## src/rtl/p2s_pkg.sv

```systemverilog
`default_nettype none
// ---------------------------------------------------------------------------
// Module  : p2s_pkg
// Brief   : Shared types, line levels and frame-length helper for the
//           parallel-to-serial frame transmitter.
// Revision: 1.0 - initial release
// ---------------------------------------------------------------------------
package p2s_pkg;

  // Transmitter FSM states; PARITY is only reachable when parity is built in.
  typedef enum logic [2:0] {
    IDLE       = 3'd0,
    START_WAIT = 3'd1,
    START      = 3'd2,
    DATA       = 3'd3,
    PARITY     = 3'd4,
    STOP       = 3'd5
  } state_t;

  // Line levels seen on the serial pin.
  localparam logic LINE_IDLE = 1'b1;
  localparam logic START_BIT = 1'b0;
  localparam logic STOP_BIT  = 1'b1;

  // Number of bit_tick strobes from accept to tx_done.
  function automatic int frame_bits(input int data_w, input int stop_bits, input int p);
    return 2 + data_w + p + stop_bits;
  endfunction

endpackage : p2s_pkg
`default_nettype wire

```

## src/rtl/p2s_frame_shifter.sv

```systemverilog
`default_nettype none
// ---------------------------------------------------------------------------
// Module  : p2s_frame_shifter
// Brief   : Load/shift register presenting the next data bit in the chosen
//           bit order, plus the parity of the word captured at load.
//           Parity logic exists only when P2S_PARITY_EN is defined.
// Revision: 1.0 - initial release
// ---------------------------------------------------------------------------
module p2s_frame_shifter #(
  parameter int DATA_W     = 8,
  parameter int MSB_FIRST  = 1,
  parameter int PARITY_ODD = 0
) (
  input  logic              clk,
  input  logic              reset,
  input  logic              load_i,
  input  logic              shift_i,
  input  logic [DATA_W-1:0] data_i,
  output logic              bit_o,
  output logic              parity_o
);

  logic [DATA_W-1:0] sr_q;
  logic [DATA_W-1:0] sr_d;

  // Next value of the shift register: load wins, otherwise move toward the output end.
  always_comb begin
    sr_d = sr_q;
    if (load_i) begin
      sr_d = data_i;
    end else if (shift_i) begin
      sr_d = (MSB_FIRST != 0) ? (sr_q << 1) : (sr_q >> 1);
    end
  end

  // Shift register storage.
  always_ff @(posedge clk) begin
    if (reset) begin
      sr_q <= '0;
    end else begin
      sr_q <= sr_d;
    end
  end

  assign bit_o = (MSB_FIRST != 0) ? sr_q[DATA_W-1] : sr_q[0];

`ifdef P2S_PARITY_EN
  logic par_q;

  // Parity is taken from the whole word at load, before shifting destroys it.
  always_ff @(posedge clk) begin
    if (reset) begin
      par_q <= 1'b0;
    end else if (load_i) begin
      par_q <= (^data_i) ^ (PARITY_ODD != 0);
    end
  end

  assign parity_o = par_q;
`else
  wire w_unused_parity_odd = (PARITY_ODD != 0);
  assign parity_o = 1'b0;
`endif

endmodule : p2s_frame_shifter
`default_nettype wire

```

## src/rtl/p2s_frame_tx.sv

```systemverilog
`default_nettype none
// ---------------------------------------------------------------------------
// Module  : p2s_frame_tx
// Brief   : Parallel-to-serial frame transmitter. Sends start bit, DATA_W
//           data bits, optional parity bit and STOP_BITS stop bits, one bit
//           per bit_tick strobe. Optional parity: define P2S_PARITY_EN.
// Revision: 1.0 - initial release
// ---------------------------------------------------------------------------
module p2s_frame_tx
  import p2s_pkg::*;
#(
  parameter int DATA_W     = 8,
  parameter int STOP_BITS  = 1,
  parameter int MSB_FIRST  = 1,
  parameter int PARITY_ODD = 0
) (
  input  logic              clk,
  input  logic              reset,
  input  logic              bit_tick,
  input  logic [DATA_W-1:0] tx_data,
  input  logic              tx_valid,
  output logic              tx_ready,
  output logic              serial_out,
  output logic              busy,
  output logic              tx_done
);

  localparam int              CNT_W     = $clog2(DATA_W + 1);
  localparam logic [CNT_W-1:0] LAST_IDX  = CNT_W'(DATA_W - 1);
  localparam logic            STOP_LAST = 1'(STOP_BITS - 1);

  state_t           state_q, state_d;
  logic [CNT_W-1:0] cnt_q, cnt_d;
  logic             stop_q, stop_d;
  logic             serial_q, serial_d;
  logic             w_load;
  logic             w_shift;
  logic             w_done;
  logic             w_bit;

`ifdef P2S_PARITY_EN
  logic w_parity;
`else
  logic w_unused_parity;
`endif

  p2s_frame_shifter #(
    .DATA_W     (DATA_W),
    .MSB_FIRST  (MSB_FIRST),
    .PARITY_ODD (PARITY_ODD)
  ) u_shifter (
    .clk      (clk),
    .reset    (reset),
    .load_i   (w_load),
    .shift_i  (w_shift),
    .data_i   (tx_data),
    .bit_o    (w_bit),
`ifdef P2S_PARITY_EN
    .parity_o (w_parity)
`else
    .parity_o (w_unused_parity)
`endif
  );

  // Next-state, line level and strobes; every transition after accept waits for bit_tick.
  always_comb begin
    state_d  = state_q;
    cnt_d    = cnt_q;
    stop_d   = stop_q;
    serial_d = serial_q;
    w_load   = 1'b0;
    w_shift  = 1'b0;
    w_done   = 1'b0;
    case (state_q)
      IDLE: begin
        // bit_tick is deliberately ignored here, so a tick coinciding with accept is dropped.
        if (tx_valid) begin
          w_load  = 1'b1;
          state_d = START_WAIT;
        end
      end
      START_WAIT: begin
        if (bit_tick) begin
          serial_d = START_BIT;
          state_d  = START;
        end
      end
      START: begin
        if (bit_tick) begin
          serial_d = w_bit;
          w_shift  = 1'b1;
          cnt_d    = '0;
          state_d  = DATA;
        end
      end
      DATA: begin
        if (bit_tick) begin
          if (cnt_q == LAST_IDX) begin
`ifdef P2S_PARITY_EN
            serial_d = w_parity;
            state_d  = PARITY;
`else
            serial_d = STOP_BIT;
            stop_d   = 1'b0;
            state_d  = STOP;
`endif
          end else begin
            serial_d = w_bit;
            w_shift  = 1'b1;
            cnt_d    = cnt_q + 1'b1;
          end
        end
      end
`ifdef P2S_PARITY_EN
      PARITY: begin
        if (bit_tick) begin
          serial_d = STOP_BIT;
          stop_d   = 1'b0;
          state_d  = STOP;
        end
      end
`endif
      STOP: begin
        if (bit_tick) begin
          if (stop_q == STOP_LAST) begin
            w_done  = 1'b1;
            state_d = IDLE;
          end else begin
            stop_d = 1'b1;
          end
        end
      end
      default: begin
        state_d  = IDLE;
        serial_d = LINE_IDLE;
      end
    endcase
  end

  // State, counters and the registered serial line.
  always_ff @(posedge clk) begin
    if (reset) begin
      state_q  <= IDLE;
      cnt_q    <= '0;
      stop_q   <= 1'b0;
      serial_q <= LINE_IDLE;
    end else begin
      state_q  <= state_d;
      cnt_q    <= cnt_d;
      stop_q   <= stop_d;
      serial_q <= serial_d;
    end
  end

  // tx_done marks the tick that ends the last stop bit; a reset in that cycle suppresses it.
  assign tx_done    = w_done & ~reset;
  assign tx_ready   = (state_q == IDLE);
  assign busy       = (state_q != IDLE);
  assign serial_out = serial_q;

endmodule : p2s_frame_tx
`default_nettype wire
```

## config.mk

```make
export PLATFORM = asap7
export DESIGN_NAME = p2s_frame_tx
export DESIGN_NICKNAME = d
export VERILOG_FILES = /design/src/rtl/p2s_pkg.sv /design/src/rtl/p2s_frame_shifter.sv /design/src/rtl/p2s_frame_tx.sv
export SDC_FILE = /design/constraint.sdc
export NUM_CORES = 1
export LEC_CHECK = 0
export BUFFER_PORTS_ARGS = -buffer_cell BUFx2_ASAP7_75t_R
export CAP_MARGIN = 15
export CORE_MARGIN = 1
export CORE_UTILIZATION = 51
export CORNER = TC
export DETAILED_ROUTE_END_ITERATION = 6
export PLACE_DENSITY = 0.87
export SETUP_SLACK_MARGIN = 15.0
export SLEW_MARGIN = 25
export SYNTH_ARGS = -nofsm -noshare
export SYNTH_HDL_FRONTEND = slang
export SYNTH_SLANG_ARGS = --single-unit
```

## constraint.sdc

```tcl
# times in ps, capacitances in fF
create_clock -name clk -period 230 [get_ports clk]
set_input_delay 34.5 -clock clk [delete_from_list [all_inputs] [get_ports clk]]
set_output_delay 34.5 -clock clk [all_outputs]
set_load 2 [all_outputs]
```

## asap7_excerpts/config.mk

```make
# Some lines of asap7/config.mk
# The design's config.mk overrides what is set with ?=.
export DONT_USE_CELLS          = *x1p*_ASAP7* *xp*_ASAP7*
export DONT_USE_CELLS          += SDF* ICG*
export IO_PLACER_H             ?= M4
export IO_PLACER_V             ?= M5
export MIN_ROUTING_LAYER       ?= M2
export MIN_CLK_ROUTING_LAYER   ?= M4
export MAX_ROUTING_LAYER       ?= M7
```

## asap7_excerpts/tech.lef

```lef
# Some lines of asap7/lef/asap7_tech_1x_201209.lef
LAYER M1
  TYPE ROUTING ;
  DIRECTION VERTICAL ;
  PITCH 0.036 ;
  WIDTH 0.018 ;
END M1
LAYER M2
  TYPE ROUTING ;
  DIRECTION HORIZONTAL ;
  WIDTH 0.018 ;
  PITCH 0.045 0.036 ;
END M2
LAYER M3
  TYPE ROUTING ;
  DIRECTION VERTICAL ;
  PITCH 0.036 ;
  WIDTH 0.018 ;
END M3
LAYER M4
  TYPE ROUTING ;
  DIRECTION HORIZONTAL ;
  PITCH 0.048 ;
  WIDTH 0.024 ;
END M4
LAYER M5
  TYPE ROUTING ;
  DIRECTION VERTICAL ;
  PITCH 0.048 ;
  WIDTH 0.024 ;
END M5
LAYER M6
  TYPE ROUTING ;
  DIRECTION HORIZONTAL ;
  PITCH 0.064 ;
  WIDTH 0.032 ;
END M6
LAYER M7
  TYPE ROUTING ;
  DIRECTION VERTICAL ;
  PITCH 0.064 ;
  WIDTH 0.032 ;
  TYPE ROUTING ;
  DIRECTION VERTICAL ;
END M7
# Some lines of asap7/lef/asap7sc7p5t_28_R_1x_220121a.lef
SITE asap7sc7p5t
  CLASS CORE ;
  SIZE 0.054 BY 0.270 ;
END asap7sc7p5t
```

## asap7_excerpts/setRC.tcl

```tcl
# Some lines of asap7/setRC.tcl
# kohm/um and fF/um, for estimates until the routed wires are extracted.
set_layer_rc -layer M2 -resistance 4.62311E-02 -capacitance 1.84542E-01
set_layer_rc -layer M3 -resistance 3.63251E-02 -capacitance 1.53955E-01
set_layer_rc -layer M4 -resistance 2.03083E-02 -capacitance 1.89434E-01
set_layer_rc -layer M5 -resistance 1.93005E-02 -capacitance 1.71593E-01
set_layer_rc -layer M6 -resistance 1.18619E-02 -capacitance 1.76146E-01
set_layer_rc -layer M7 -resistance 1.25311E-02 -capacitance 1.47030E-01
set_wire_rc -signal -resistance 3.23151E-02 -capacitance 1.73323E-01
set_wire_rc -clock -resistance 5.13971E-02 -capacitance 1.44549E-01
```

## asap7_excerpts/cells.lib

```liberty
/* An excerpt, not the whole library; the values are those that the flow read. Cells: for some kinds
   of gate, the type with the most instances after synthesis (run 1). It also covers part of the
   worst setup path after layout (run 1). Delay tables are given for some arcs of that path, cut to
   the rows and columns near its slews and loads. All files have the units and conditions of the
   first. Other cells, attributes and tables are omitted. */
/* asap7/lib/NLDM/asap7sc7p5t_INVBUF_RVT_TT_nldm_220122.lib.gz */
library (asap7sc7p5t_INVBUF_RVT_TT_nldm_211120) {
  delay_model : table_lookup;
  capacitive_load_unit (1,ff);
  leakage_power_unit : "1pW";
  time_unit : "1ps";
  voltage_unit : "1V";
  input_threshold_pct_fall : 50;
  input_threshold_pct_rise : 50;
  nom_temperature : 25;
  nom_voltage : 0.7;
  output_threshold_pct_fall : 50;
  output_threshold_pct_rise : 50;
  slew_lower_threshold_pct_fall : 10;
  slew_lower_threshold_pct_rise : 10;
  slew_upper_threshold_pct_fall : 90;
  slew_upper_threshold_pct_rise : 90;
  operating_conditions (PVT_0P7V_25C) {
    process : 1;
    temperature : 25;
    voltage : 0.7;
  }
  lu_table_template (delay_template_7x7_x1) {
    variable_1 : input_net_transition;
    variable_2 : total_output_net_capacitance;
  }
  cell (BUFx3_ASAP7_75t_R) {
    area : 0.08748;
    pin (Y) {
      direction : output;
      function : "A";
      timing () {
        related_pin : "A";
        timing_sense : positive_unate;
        timing_type : combinational;
        cell_rise (delay_template_7x7_x1) {
          index_1 ("5, 10, 20, 40");
          index_2 ("1.44, 2.88");
          values ( \
            "15.3359, 17.743", \
            "17.108, 19.5031", \
            "20.3993, 22.7706", \
            "25.6271, 28.069" \
          );
        }
      }
    }
    pin (A) {
      direction : input;
      capacitance : 0.62959;
      rise_capacitance : 0.62959;
      fall_capacitance : 0.629566;
    }
  }
  cell (INVx1_ASAP7_75t_R) {
    area : 0.04374;
    leakage_power () {
      value : 51.1588;
    }
    pin (Y) {
      direction : output;
      function : "!A";
      timing () {
        related_pin : "A";
        timing_sense : negative_unate;
        timing_type : combinational;
        cell_rise (delay_template_7x7_x1) {
          index_1 ("20, 40");
          index_2 ("1.44, 2.88, 5.76");
          values ( \
            "15.2686, 21.1646, 32.4575", \
            "20.6986, 28.2361, 39.9619" \
          );
        }
      }
    }
    pin (A) {
      direction : input;
      capacitance : 0.619928;
      rise_capacitance : 0.619928;
      fall_capacitance : 0.619647;
    }
  }
}
/* asap7/lib/NLDM/asap7sc7p5t_SEQ_RVT_TT_nldm_220123.lib */
library (asap7sc7p5t_SEQ_RVT_TT_nldm_220123) {
  lu_table_template (delay_template_7x7) {
    variable_1 : input_net_transition;
    variable_2 : total_output_net_capacitance;
  }
  cell (DFFHQNx1_ASAP7_75t_R) {
    area : 0.2916;
    leakage_power () {
      value : 229.737;
    }
    pin (QN) {
      direction : output;
      function : "IQN";
      timing () {
        related_pin : "CLK";
        timing_sense : non_unate;
        timing_type : rising_edge;
        cell_fall (delay_template_7x7) {
          index_1 ("20, 40");
          index_2 ("0.72, 1.44, 2.88");
          values ( \
            "50.4067, 55.6394, 63.9543", \
            "56.0443, 61.2689, 69.5821" \
          );
        }
      }
    }
    pin (CLK) {
      direction : input;
      capacitance : 0.474736;
      rise_capacitance : 0.474467;
      fall_capacitance : 0.474736;
    }
    pin (D) {
      direction : input;
      capacitance : 0.558822;
      rise_capacitance : 0.558822;
      fall_capacitance : 0.555706;
    }
    ff (IQN,IQNN) {
      clocked_on : "CLK";
      next_state : "!D";
    }
  }
}
/* asap7/lib/NLDM/asap7sc7p5t_SIMPLE_RVT_TT_nldm_211120.lib.gz */
library (asap7sc7p5t_SIMPLE_RVT_TT_nldm_211120) {
  lu_table_template (delay_template_7x7_x1) {
    variable_1 : input_net_transition;
    variable_2 : total_output_net_capacitance;
  }
  cell (AND3x1_ASAP7_75t_R) {
    area : 0.08748;
    leakage_power () {
      value : 100.76;
    }
    pin (Y) {
      direction : output;
      function : "(A * B * C)";
    }
    pin (A) {
      direction : input;
      capacitance : 0.589755;
      rise_capacitance : 0.589102;
      fall_capacitance : 0.589755;
    }
    pin (B) {
      direction : input;
      capacitance : 0.553015;
      rise_capacitance : 0.553015;
      fall_capacitance : 0.541101;
    }
    pin (C) {
      direction : input;
      capacitance : 0.55229;
      rise_capacitance : 0.55229;
      fall_capacitance : 0.539277;
    }
  }
  cell (AND4x1_ASAP7_75t_R) {
    area : 0.10206;
    pin (Y) {
      direction : output;
      function : "(A * B * C * D)";
      timing () {
        related_pin : "A";
        timing_sense : positive_unate;
        timing_type : combinational;
        cell_rise (delay_template_7x7_x1) {
          index_1 ("5, 10");
          index_2 ("0.72, 1.44");
          values ( \
            "26.4162, 30.5538", \
            "27.5484, 31.7214" \
          );
        }
      }
    }
    pin (A) {
      direction : input;
      capacitance : 0.59462;
      rise_capacitance : 0.593463;
      fall_capacitance : 0.59462;
    }
    pin (B) {
      direction : input;
      capacitance : 0.552521;
      rise_capacitance : 0.552521;
      fall_capacitance : 0.541169;
    }
    pin (C) {
      direction : input;
      capacitance : 0.549304;
      rise_capacitance : 0.549304;
      fall_capacitance : 0.53609;
    }
    pin (D) {
      direction : input;
      capacitance : 0.567779;
      rise_capacitance : 0.567779;
      fall_capacitance : 0.554802;
    }
  }
}
```

After elaboration in Yosys (flattened, before gate mapping)
Cells that the tools add are included.
{ "classes": {"addsub": 1, "eq_ne": 13, "muxes": 33, "n_bitwise": 3, "n_reduce_logical": 10} }
{ "op_table": {"columns": ["op", "n"], "rows": [
  ["$mux 3", 7],
  ["$mux 1", 16],
  ["$mux 8", 2],
  ["$ne 2x2->1 const B", 8],
  ["$pmux 3 s5", 1],
  ["$mux 4", 3],
  ["$reduce_and 4->1", 3],
  ["$pmux 4 s2", 1],
  ["$reduce_and 7->1", 1],
  ["$eq 3x2->1 const B", 2],
  ["$reduce_bool 2->1", 3],
  ["$add 4x1->4 const B", 1],
  ["$eq 4x3->1 const B", 1],
  ["$pmux 1 s2", 2],
  ["$pmux 1 s4", 1],
  ["$eq 3x1->1 const B", 1],
  ["$eq 3x3->1 const B", 1],
  ["$logic_not 3->1", 1],
  ["$reduce_bool 3->1", 1],
  ["$not 1->1", 2],
  ["$reduce_or 2->1", 1],
  ["$and 1x1->1", 1]
]} }
{ "word_totals": {"register_bits": 17, "in_bits": 12, "out_inout_bits": 4, "elab_cells": 65} }

Longest topological paths before layout
Gate-level depths: netlist (run 1).
{ "logic_depth": {"depth_word": 6, "ltp_mapped": 6, "ltp_nobuf": 4} }

Hierarchy
A second synthesis (run 1) with hierarchy kept.
{ "unflattened": {"cells_unflattened": 107, "hier_area_um2": 13.414} }
{ "by_module_without_submodules": {"columns": ["module", "instances", "cells_each", "area_each_um2", "seq_area_each_um2"], "rows": [
  ["p2s_frame_tx", 1, 59, 7.188, 2.333],
  ["p2s_frame_shifter", 1, 48, 6.226, 2.333]
]} }

Least setup slack after synthesis (run 1)
OpenSTA, ideal clock, no wires.
{ "synth_path": {"path_kind": "reg2reg", "start": "reg cnt_q[0]", "end": "reg u_shifter.sr_q[1]", "t_arrival_ps": 220.0, "required_ps": 209.7, "slack_ps": -10.3, "path_stages_with_launch": 6, "path_buffers": 1, "synth_period_minus_slack_ps": 240.3, "path_cell_list": "DFFHQNx1 OR3x1 OR5x1 BUFx6f NAND2x2 AO221x2"} }
{ "synth_between": {"elab_chain_cells": 5} }
{ "synth_lines": {"columns": ["element", "line", "text"], "rows": [
  ["from (decl)", "p2s_frame_tx.sv:33", "logic [CNT_W-1:0] cnt_q, cnt_d;"],
  ["from (signal assigned)", "p2s_frame_tx.sv:149", "cnt_q <= cnt_d;"],
  ["$eq 4x3->1", "p2s_frame_tx.sv:98", "if (cnt_q == LAST_IDX) begin"],
  ["$mux 1", "p2s_frame_tx.sv:98", null],
  ["$mux 1", "p2s_frame_tx.sv:97", "if (bit_tick) begin"],
  ["$pmux 1 s2", "p2s_frame_tx.sv:74", "case (state_q)"],
  ["$reduce_bool 2->1 (no line)", null, null],
  ["to (signal assigned)", "p2s_frame_shifter.sv:41", "sr_q <= sr_d;"],
  ["to (decl)", "p2s_frame_shifter.sv:23", "logic [DATA_W-1:0] sr_q;"]
]} }
No other way between the ends.
A chain may end at the register's enable or synchronous reset.

Worst setup path after layout (run 1)
{ "layout_path": {"start": "reg state_q[2]", "end": "out tx_done"} }
{ "layout_between": {"elab_chain_cells": 3} }
{ "layout_lines": {"columns": ["element", "line", "text"], "rows": [
  ["from (decl)", "p2s_frame_tx.sv:32", "state_t state_q, state_d;"],
  ["from (signal assigned)", "p2s_frame_tx.sv:148", "state_q <= state_d;"],
  ["$eq 3x3->1", "p2s_frame_tx.sv:74", null],
  ["$mux 1", "p2s_frame_tx.sv:74", null],
  ["$and 1x1->1", "p2s_frame_tx.sv:156", "assign tx_done = w_done & ~reset;"],
  ["to (decl)", "p2s_frame_tx.sv:25", "output logic tx_done"]
]} }
No other way between the ends.

The excerpt's cells in the synthesized netlist (run 1)
{ "synth_cell_usage": {"columns": ["cell", "n", "total_area_um2"], "rows": [
  ["DFFHQNx1", 16, 4.666],
  ["AND3x1", 14, 1.225],
  ["INVx1", 12, 0.525],
  ["AND4x1", 4, 0.408],
  ["BUFx3", 3, 0.262],
  ["other types (21)", 62, 7.071],
  ["all cells", 111, 14.157]
]} }

Slew, load and delay along the final worst setup path (run 1)
Extracted parasitics: loads include the wires, and delays are computed at the effective capacitance, not at the whole load.
{ "layout_path_start": {"path_kind": "reg2out", "launch_clk_at_ps": 44.5} }
{ "layout_path_arcs": {"columns": ["cell", "arc", "edge_in_out", "wire_delay_in_ps", "input_transition_ps", "output_load_fF", "cell_delay_ps"], "rows": [
  ["DFFHQNx1", "CLK -> QN", "rise -> fall", 0.0, 30.1, 2.31, 63.4],
  ["INVx1", "A -> Y", "fall -> rise", 0.2, 31.8, 1.82, 20.2],
  ["BUFx3", "A -> Y", "rise -> rise", 0.1, 24.3, 1.53, 21.6],
  ["AND4x1", "A -> Y", "rise -> rise", 0.2, 9.4, 0.77, 27.7],
  ["BUFx3", "A -> Y", "rise -> rise", 0.1, 15.1, 2.12, 19.9]
]} }
{ "layout_capture": {"t_arrival_ps": 198.0, "required_ps": 195.5, "slack_ps": -2.5} }

==> results of run 1 <==
cells in the final DEF (no fill, tap or decap), drive strengths merged, types with 4 or more instances in the layout:
cell type  netlist  layout
AND3            14      14
AO21             6       6
NOR3             7       7
AND4             4       4
AO221            7       7
AND2             8       8
BUF              8      44
OR3              4       4
OA21             5       5
INV             12      12
DFFHQN          16      16
cell families (layout without fill, tap and decap cells):
kind of cell / after synthesis / count (layout)
AO/OA/AOI/OAI: 28 / 28
buffers and inverters: 20 / 56
flip-flops: 16 / 16
AND/OR/NAND/NOR: 47 / 48
per-stage QoR:
stage	power [W]	std cells	area [um2]
5_1_grt	0.000197	186	19.0
4_1_cts	0.000188	182	18.2
3_3_place_gp	0.000138	170	17.0
3_5_place_dp	0.000139	170	17.0
2_1_floorplan	0.000128	111	14.2
6_report	0.000193	186	19.0
registers in the layout, indices dropped and copies added, names as in the netlist:
name,count
u_shifter.sr_q,8
state_q,3
cnt_q,4
serial_out,1
power groups by stage:
stage,Sequential (W),Clock [W],Combinational [W]
final,0.0000916,0.0000486,0.0000524
after CTS,0.0000916,0.0000487,0.0000473
after global placement,0.0000955,0,0.0000427
after global routing,0.0000917,0.0000514,0.0000540
after floorplan,0.0000949,0,0.0000330
after detailed placement,0.0000956,0,0.0000434
area by class of cell:
cell class	count	area (um2)	area share [%]
multi-input cells	76	8.63	45.5
flip-flops and latches	16	4.67	24.6
repair buffers	40	3.67	19.4
well taps	38	1.11	5.84
inverters	12	0.554	2.92
clock buffers	4	0.335	1.77
worst max-delay path by stage:
stage,from,end,slack (ps),cells after the start
detailed placement,cnt_q[2],u_shifter.sr_q[5],-2,5
finish,state_q[2],tx_done,-2,4
global placement,cnt_q[2],u_shifter.sr_q[7],3,5
CTS,state_q[2],tx_done,-3,4
global route,state_q[2],tx_done,-8,4
floorplan,cnt_q[0],u_shifter.sr_q[1],-7,5
per-layer routing:
layer | part of all wire [%] | up-vias
M7 | 0 | -
M2 | 33 | 657
M3 | 54 | 92
M5 | 3.0 | 0
M1 | - | 480
M4 | 9.8 | 17
M6 | 0 | 0
timing repair:
item,CTS,global route
setup buffers,7,4
endpoints found under the setup margin,14,16
cloned,1,0
hold buffers,0,0
pin swaps,8,7
resized for setup,5,9
==> metrics.yaml, run 1 <==
run_status: "complete, but fails checks"
hold_path_depth: 2
rsz0062_at_grt: "yes"
worstSetupPathType: "reg -> out"
clock-root-buffer: "BUFx2"
worst_slew_pin_slew_ps: 56.5
worst_setup_slack_after_layout_ps: -2.50
synth_seq_cells: 16
setup.worst_path.start_class: "flop"
dominantRegCellSynth: "DFFHQNx1"
dr_total_vias: 1246
worstReg2RegEnd: "u_shifter.sr_q[7]"
synth-compound-area-share_pct: 23.9
post-synth-top-area-fraction_pct: 33.0
worst_ir_drop_vdd_mv: 5.99
die_x_um: 7.27
max-cap-violations: 0
synth_warnings: 1
finalWirelength_um: 336
timing.critical_path.slowest_cell_delay_ps: 63
syn_inst: 111
maxClockFrequency_ghz: 4.30
cpMaxStageDelayCell: "DFFHQNx1"
detailedPlace.worstSlack_ps: -1.80
synth_xor_area_share_pct: 0
use_m2_pct: 14.4
worstSkewPairLatency_ps: 44
drc_errors: 0
post-route-period-util_pct: 101
static-leakage-power_nw: 18.8
number_of_cts_inserted_buffers: 3
ctsHtreeMaxLevel: 1
clk_pin_slew_worst_paths_ps: 30
initialDrtViolationCount: 48
finalWorstPathRequiredPeriod_ps: 232
finish.net_count: 161
grt_use_m3_pct: 16.6
maximum_number_of_pins_on_one_net_before_global_route_repair: 11
critical_path.endpoint_type: "output port"
routabilityCongestion: 0.520
timing.max_slew.rel_slack_pct: 82.3
grt_first_pass_wirelength_um: 480
global_route.usage.m4_pct: 2.19
final-max-slew-violation-count: 0
fillCellCount: 119
grt.total_usage_pct: 7.28
die-area_um2: 52.8
synth_comb_area_leader: "simple AND/OR/NAND/NOR gates"
dr_wl_m3_um: 182
synthMostInstantiatedCell: "DFFHQNx1"
firstDrtPassIters: 4
clock_power_share_pct: 25.2
final_layout_size_suffix_gt1_share_pct: 50.7
timing.hold.ws_ps: 5.72
power.share.sequential_pct: 47.5
syn-num-nets: 123
adder_cell_share_of_the_synthesized_area_pct: 0
crit_chain: "INVx1, BUFx3, AND4x1, BUFx3"
failed_checks: "setup timing"
cp_top_family: "flip-flops"
worst_hold_path_type: "in -> reg"
first_global_vias: 1183
avgSynthCellArea_um2: 0.128
m4RoutedLength_um: 33
ff2ff_setup_slack_ps: -0.9
ff2ff_path_depth: 5
cell_area_after_synthesis_um2: 14.2
finalClockSkew_ps: 3.57
post_synth_main_area_contributors: "DFFHQNx1, AND3x1, AO221x2"
powerDensity_nw_per_um2: 10200
comb_power_share_pct: 27.2
reg2reg_from: "cnt_q[1]"
post-route-util_pct: 70.6
p_switching_w: 0.0000552
area.growth.synth_to_final_pct: 34.0
simple_gate_share_of_the_synthesized_area_pct: 34.2
yosys.cell_types.count: 26
crit_path_frequent_cell: "BUFx3"
grt_overflow: 0
antenna_cells_inserted: 0
worst-path-buf-inv: 3
min-delay-start: "reset"
switching_share_pct: 28.6
netlist_top_cells_count: "DFFHQNx1, AND3x1, INVx1"
dp_hpwl_um: 217
report.final.hold_viol_count: 0
report.final.setup_viol: 2
critical_path.max_fanout: 3
wire_per_inst_um: 1.81
cp.arrival_ps: 198
drt-m2-wl_um: 111
dieHeight_um: 7.27
internal_power_w: 0.000137
most_area_hungry_cell_type_in_the_yosys_netlist: "DFFHQNx1"
initial_core_util_pct: 52.7
placement_rows: 19
core-area_um2: 26.9
numClockSinks: 16
synth_sequential_area_ratio_pct: 33.0
cts_buffer_depth: 2
worst-endpoint-required_ps: 196
final_antenna_net_count: 0
vias_per_cell: 6.70
cts_tree: "built"
setup_tns_ps: -3.35
gr-max-usage-layer: "M3"
buffer_ports.inserted: 15
design.portCount: 16
async_flop_share_pct: 0
worst_hold_path.endpoint: "u_shifter.sr_q[0]"
(Power assumes the default switching activity.)
==> inputs of run 2 (changes only) <==
==> constraint.sdc (replaced) <==
# times in ps, capacitances in fF
create_clock -name clk -period 230 [get_ports clk]
set_input_delay 34.5 -clock clk [delete_from_list [all_inputs] [get_ports clk]]
set_output_delay 34.5 -clock clk [all_outputs]
set_load 5 [all_outputs]
==> run 2 against run 1 <==
Net effect: sequential cell count is the same; global-route usage shrank 0.34 points; the flow still finishes with violations (setup timing); clock power grew 0.8%; combinational power grew 1%; count of clock-buffer cells in the layout is the same.
==> metrics.yaml, run 2 (synthesis gave the netlist of run 1 again) <==
run_status: "complete, but fails checks"
failed_checks: "setup timing"
worstSkewPairLatency_ps: 44  # about the same
final_area_um2: 18.7  # -1.5%
design.portCount: 16  # unchanged
initialDrtViolationCount: 34  # -29%
firstDrtPassIters: 3  # -1
post-route-period-util_pct: 105  # +3.5 points
number_of_cts_inserted_buffers: 3  # unchanged
worst_setup_slack_after_layout_ps: -10.5  # -7.99 ps
die-area_um2: 52.8  # unchanged
finalWirelength_um: 312  # -7.1%
worst-endpoint-required_ps: 196  # about the same
total_power_after_layout_w: 0.000193  # +0.48%
cp.arrival_ps: 206  # +8 ps
worstSetupPathType: "reg -> out"
m4RoutedLength_um: 26  # -21%
worst_ir_drop_vdd_mv: 6.09  # +1.7%
wire_per_inst_um: 1.68  # -7.1%
worst_slew_pin_slew_ps: 57.4  # +0.882 ps
ff2ff_path_depth: 5  # unchanged
biggestRegsByFlops: "u_shifter.sr_q (8), cnt_q (4), state_q (3)"
critical_path.max_fanout: 3  # unchanged
finish.net_count: 161  # unchanged
antenna_cells_inserted: 0  # unchanged
maximum_number_of_pins_on_one_net_before_global_route_repair: 11  # unchanged
dp_hpwl_um: 217  # unchanged
clk_pin_slew_worst_paths_ps: 30  # about the same
largest-register: "u_shifter.sr_q"
dr_total_vias: 1233  # -1.0%
timing.max_slew.rel_slack_pct: 82.1  # -0.28 points
rsz0062_at_grt: "yes"
initial_core_util_pct: 52.7  # unchanged
report.final.setup_viol: 5  # +3
min-delay-start: "reset"
final-max-slew-violation-count: 0  # unchanged
cts_tree: "built"
finalWorstPathRequiredPeriod_ps: 240  # +7.99 ps
dr_wl_m3_um: 169  # -7.1%
worstReg2RegEnd: "u_shifter.sr_q[1]"
area.growth.synth_to_final_pct: 32.0
grt.total_usage_pct: 6.95  # -0.34 points
hold_path_depth: 2  # unchanged
buffer_ports.inserted: 15  # unchanged
die_x_um: 7.27  # unchanged
fillCellCount: 126  # +5.9%
grt_overflow: 0  # unchanged
final_antenna_net_count: 0  # unchanged
static-leakage-power_nw: 18.1  # -3.8%
report.final.hold_viol_count: 0  # unchanged
grt_first_pass_wirelength_um: 458  # -4.6%
first_global_vias: 1151  # -2.7%
largest_reg_flops: 8  # unchanged
cts_hold_buffers: 0  # unchanged
critical_path.endpoint_type: "output port"
drt-m2-wl_um: 103  # -7.2%
dieHeight_um: 7.27  # unchanged
finalClockSkew_ps: 3.43  # -0.145 ps
ctsHtreeMaxLevel: 1  # unchanged
vias_per_cell: 6.63  # -1.0%
maxClockFrequency_ghz: 4.16  # -3.3%
layout.cells.most_common: "BUFx3"
worst_hold_path.endpoint: "u_shifter.sr_q[0]"
placement_rows: 19  # unchanged
ff2ff_setup_slack_ps: -2  # about the same
numClockSinks: 16  # unchanged
reg2reg_from: "cnt_q[1]"
setup.worst_path.start_class: "flop"
setup_tns_ps: -15.2  # -11.9 ps
worst_hold_path_type: "in -> reg"
drc_errors: 0  # unchanged
cts_buffer_depth: 2  # unchanged
powerDensity_nw_per_um2: 10400  # +2.0%
core-area_um2: 26.9  # unchanged
timing.hold.ws_ps: 6.01  # +0.293 ps
routabilityCongestion: 0.520  # unchanged
mostFrequentLayoutCells: "BUFx3, DFFHQNx1, BUFx2, AND3x1, INVx1"
final_layout_size_suffix_gt1_share_pct: 49.3  # -1.4 points
clock-root-buffer: "BUFx2"
max-cap-violations: 0  # unchanged
placed_area_um2: 17.0  # unchanged
==> run 2: cell types whose count changed in the layout (fill, tap and decap cells not counted) <==
cell / previous run / this run
BUFx3: 21 / 25
BUFx6f: 5 / 2
INVx2: 2 / 1
NAND2x1: 1 / 2
INVx1: 10 / 11
BUFx4f: 3 / 2
NAND2x2: 2 / 1
==> run 2: how the worst max path moves through the flow <==
stage,from,endpoint,slack (ps),depth (start not counted)
4_1_cts,state_q[2],tx_done,-8,4
3_3_place_gp,cnt_q[2],u_shifter.sr_q[7],3,5
3_5_place_dp,cnt_q[2],u_shifter.sr_q[5],-2,5
6_report,state_q[2],tx_done,-10,4
2_1_floorplan,cnt_q[0],u_shifter.sr_q[1],-7,5
5_1_grt,state_q[2],tx_done,-14,4
==> run 2: per-stage QoR <==
stage | cells | utilization (%) | setup WS, ps
after floorplan | 111 | - | -6.86
after global placement | 170 | 63.1 | 3.16
after detailed placement | 170 | 63.1 | -1.80
after CTS | 180 | 66.5 | -7.71
after global routing | 186 | 69.6 | -14.3
final | 186 | 69.6 | -10.5
==> run 2: worst max-delay path: stages, from the launching register on <==
cell	delay, ps
DFFHQNx1	65
INVx1	21
BUFx3	22
AND4x1	27
BUFx3	24
==> run 2: cell type report <==
| type | count | area [um2] | share of cell area (%) |
|---|---|---|---|
| clock buffers | 4 | 0.335 | 1.79 |
| well taps | 38 | 1.11 | 5.93 |
| repair buffers | 40 | 3.47 | 18.6 |
| multi-input cells | 76 | 8.57 | 45.9 |
| inverters | 12 | 0.539 | 2.89 |
| flip-flops and latches | 16 | 4.67 | 25.0 |
==> run 2: report_power, final <==
| group | switching (W) | internal, W |
|---|---|---|
| clock network | 0.0000276 | 0.0000214 |
| logic | 0.0000266 | 0.0000263 |
| registers | 0.00000284 | 0.0000887 |
| total | 0.0000570 | 0.000136 |
==> run 2: layer usage <==
metal,vias to the layer above,track usage [%],share of wire (%)
M4,20,2.19,8.3
M1,480,-,-
M6,0,0,0
M2,642,13.8,33
M7,-,0,0
M5,0,1.83,3.8
M3,91,15.7,54
==> run 2: what timing repair did <==
action,CTS,global route
gates cloned,0,1
gates resized for setup,4,5
pin swaps,8,5
setup buffers,6,5
endpoints found under the setup margin,14,16
==> inputs of run 3 (changes only) <==
- ABC_AREA: not set -> 1
- CORE_UTILIZATION: 51 -> 53
- PLACE_DENSITY: 0.87 -> 0.88
==> run 3 against run 2 <==
Net effect: the run still ends with setup timing unresolved; sequential share of layout area shrank 5.8 points; clock power shrank 6.5%; synthesized cell count grew 36%; cell count grew 26%; largest cell class unchanged.
==> metrics.yaml, run 3 <==
synth_warnings: 1  # unchanged
instances_no_fill: 234  # +26%
initial_core_util_pct: 56.9  # +4.2 points
dieHeight_um: 8.01  # +10%
syn_inst: 151  # +36%
max-cap-violations: 0  # unchanged
synth_comb_area_leader: "simple AND/OR/NAND/NOR gates"
dp.cells: 213  # +25%
area.growth.synth_to_final_pct: 27.4
post_synth_main_area_contributors: "DFFHQNx1, AOI21x1, NAND3x1"
finish.net_count: 205  # +27%
syn-num-nets: 163  # +33%
powerDensity_nw_per_um2: 21900  # +110%
final-max-slew-violation-count: 0  # unchanged
yosys.cell_types.count: 24  # -7.7%
worst_setup_slack_after_layout_ps: -10.2  # +0.296 ps
ff2ff_setup_slack_ps: -3  # about the same
die_x_um: 8.01  # +10%
cts_tree: "built"
placement_rows: 21  # +2
maximum_number_of_pins_on_one_net_before_global_route_repair: 17  # +6
worstSetupPathType: "reg -> out"
total_power_after_layout_w: 0.000534  # +180%
synth_seq_cells: 16  # unchanged
timing.critical_path.slowest_cell_delay_ps: 71  # +6 ps
report.final.setup_viol: 9  # +4
maxClockFrequency_ghz: 4.16  # +0.12%
clock-root-buffer: "BUFx2"
worst_hold_path_type: "in -> reg"
most_area_hungry_cell_type_in_the_yosys_netlist: "DFFHQNx1"
design.portCount: 16  # unchanged
dr_total_vias: 1375  # +12%
ctsHtreeMaxLevel: 1  # unchanged
report.final.hold_viol_count: 0  # unchanged
failed_checks: "setup timing"
die-area_um2: 64.2  # +22%
dp_hpwl_um: 244  # +12%
worst_slew_pin_slew_ps: 60.5  # +3.12 ps
async_flop_share_pct: 0  # unchanged
initialDrtViolationCount: 13  # -62%
final_antenna_net_count: 0  # unchanged
area.sequential_um2: 4.68  # +0.31%
avgSynthCellArea_um2: 0.127  # -0.44%
cts_hold_buffers: 0  # unchanged
fillCellCount: 166  # +32%
finalWirelength_um: 366  # +17%
rsz0062_at_grt: "yes"
ff2ff_path_depth: 9  # +4
core-area_um2: 33.7  # +25%
cp-startpoint: "state_q[0]"
static-leakage-power_nw: 24.0  # +33%
worst_ir_drop_vdd_mv: 7.29  # +20%
critical_path.endpoint_type: "output port"
final_area_um2: 24.4  # +31%
min-delay-start: "reset"
setup.worst_path.start_class: "flop"
netlist_top_cells_count: "AOI21x1, INVx1, DFFHQNx1"
number_of_cts_inserted_buffers: 3  # unchanged
drc_errors: 0  # unchanged
worst-endpoint-required_ps: 196  # about the same
largest_reg_flops: 8  # unchanged
grt_first_pass_wirelength_um: 603  # +32%
simple_gate_share_of_the_synthesized_area_pct: 36.3  # +2.1 points
finalWorstPathRequiredPeriod_ps: 240  # -0.296 ps
cts_buffer_depth: 2  # unchanged
hold_path_depth: 4  # +2
grt.total_usage_pct: 7.34  # +0.39 points
finalClockSkew_ps: 3.74  # +0.317 ps
firstDrtPassIters: 2  # -1
first_global_vias: 1380  # +20%
routabilityCongestion: 0.466  # -10%
clk_pin_slew_worst_paths_ps: 29  # about the same
worst_hold_path.endpoint: "cnt_q[0]"
buffer_ports.inserted: 15  # unchanged
vias_per_cell: 5.88  # -11%
final_layout_size_suffix_gt1_share_pct: 42.2  # -7.1 points
worstSkewPairLatency_ps: 46  # about the same
grt_overflow: 0  # unchanged
timing.max_slew.rel_slack_pct: 81.1  # -0.98 points
numClockSinks: 16  # unchanged
worstReg2RegEnd: "cnt_q[1]"
largest-register: "u_shifter.sr_q"
reg2reg_from: "state_q[1]"
run_status: "complete, but fails checks"
adder_cell_share_of_the_synthesized_area_pct: 0  # unchanged
cp.arrival_ps: 206  # about the same
synth-compound-area-share_pct: 25.9  # +2.0 points
cpMaxStageDelayCell: "DFFHQNx2"
dominantRegCellSynth: "DFFHQNx1"
crit_chain: "INVx3, NAND2x2, NOR2x2, AND3x2, BUFx6f"
biggestRegsByFlops: "u_shifter.sr_q (8), cnt_q (4), state_q (3)"
placed_area_um2: 21.7  # +28%
synth_xor_area_share_pct: 0  # unchanged
total_area_of_multi_input_combinational_cells_um2: 12.2  # +42%
synth_sequential_area_ratio_pct: 24.3  # -8.6 points
post-synth-top-area-fraction_pct: 24.3  # -8.6 points
critical_path.max_fanout: 2  # -1
antenna_cells_inserted: 0  # unchanged
post-route-period-util_pct: 104  # -0.13 points
cell_area_after_synthesis_um2: 19.2  # +35%
mostFrequentLayoutCells: "INVx1, AOI21x1, BUFx3, BUFx2"
wire_per_inst_um: 1.56  # -6.8%
run 3: changes by cell type in the layout (fill, tap and decap cells not counted), sizes merged, moves of 7 or more:
| cell | before | now |
|---|---|---|
| INV | 12 | 27 |
| AO221 | 7 | 0 |
| AOI21 | 2 | 23 |
| NAND3 | 0 | 12 |
| AND2 | 8 | 1 |
| NAND2 | 3 | 18 |
| NOR2 | 3 | 15 |
| AND3 | 14 | 1 |
run 3: report_power, final:
| group | total (W) | switching [W] | internal, W |
|---|---|---|---|
| combinational | 0.000370 | 0.000210 | 0.000159 |
| sequential | 0.000118 | 0.00000792 | 0.000110 |
| clock | 0.0000458 | 0.0000281 | 0.0000178 |
| total | 0.000534 | 0.000246 | 0.000287 |
run 3: worst max path at each step:
stage / slack, ps / depth (start not counted) / endpoint
floorplan: 4 / 5 / u_shifter.sr_q[0]
global placement: 10 / 6 / u_shifter.sr_q[5]
detailed placement: 6 / 6 / u_shifter.sr_q[6]
CTS: -13 / 5 / tx_done
global route: -18 / 5 / tx_done
finish: -10 / 5 / tx_done
run 3: metrics by stage:
stage	setup WS, ps	hold slack [ps]	TNS [ps]	utilization (%)
2_1_floorplan	4.38	50.7	0	-
3_3_place_gp	10.2	59.9	0	64.5
3_5_place_dp	6.04	61.7	0	64.5
4_1_cts	-12.5	18.2	-15.1	71.0
5_1_grt	-18.3	16.3	-130	72.5
6_report	-10.2	16.8	-24.8	72.5
run 3: logic make-up after synthesis:
group | count (synthesis)
AND/OR/NAND/NOR | 56
AO/OA/AOI/OAI | 44
buffers and inverters | 35
flip-flops | 16
run 3: layout make-up:
cell class                      count  area share (%)
Inverter                           27            5.85
Clock buffer                        4            1.19
Tap cell                           42            5.01
Timing Repair Buffer               45            19.0
Sequential cell                    16            19.2
Multi-Input combinational cell    100            49.8
run 3: timing repair:
item,4_1_cts,5_1_grt
gates cloned,1,0
setup buffers,14,2
setup endpoints to repair,14,19
endpoints found under the hold margin,0,0
resized for setup,20,7
pin swaps,17,29
run 3: per-layer routing:
metal  global-route usage [%]  vias to the layer above  wire length (um)
M1                          -                      565                 -
M2                       14.1                      749               133
M3                       16.2                       51               201
M4                       2.07                       10                19
M5                       3.16                        0                12
M6                          0                        0                 0
M7                          0                        -                 0
run 3: worst max-delay path, delay by kind of cell, from the launching register on:
family / cells / cell delay (ps)
flops: 1 / 71
buf+inv: 2 / 35
simple gates: 3 / 54
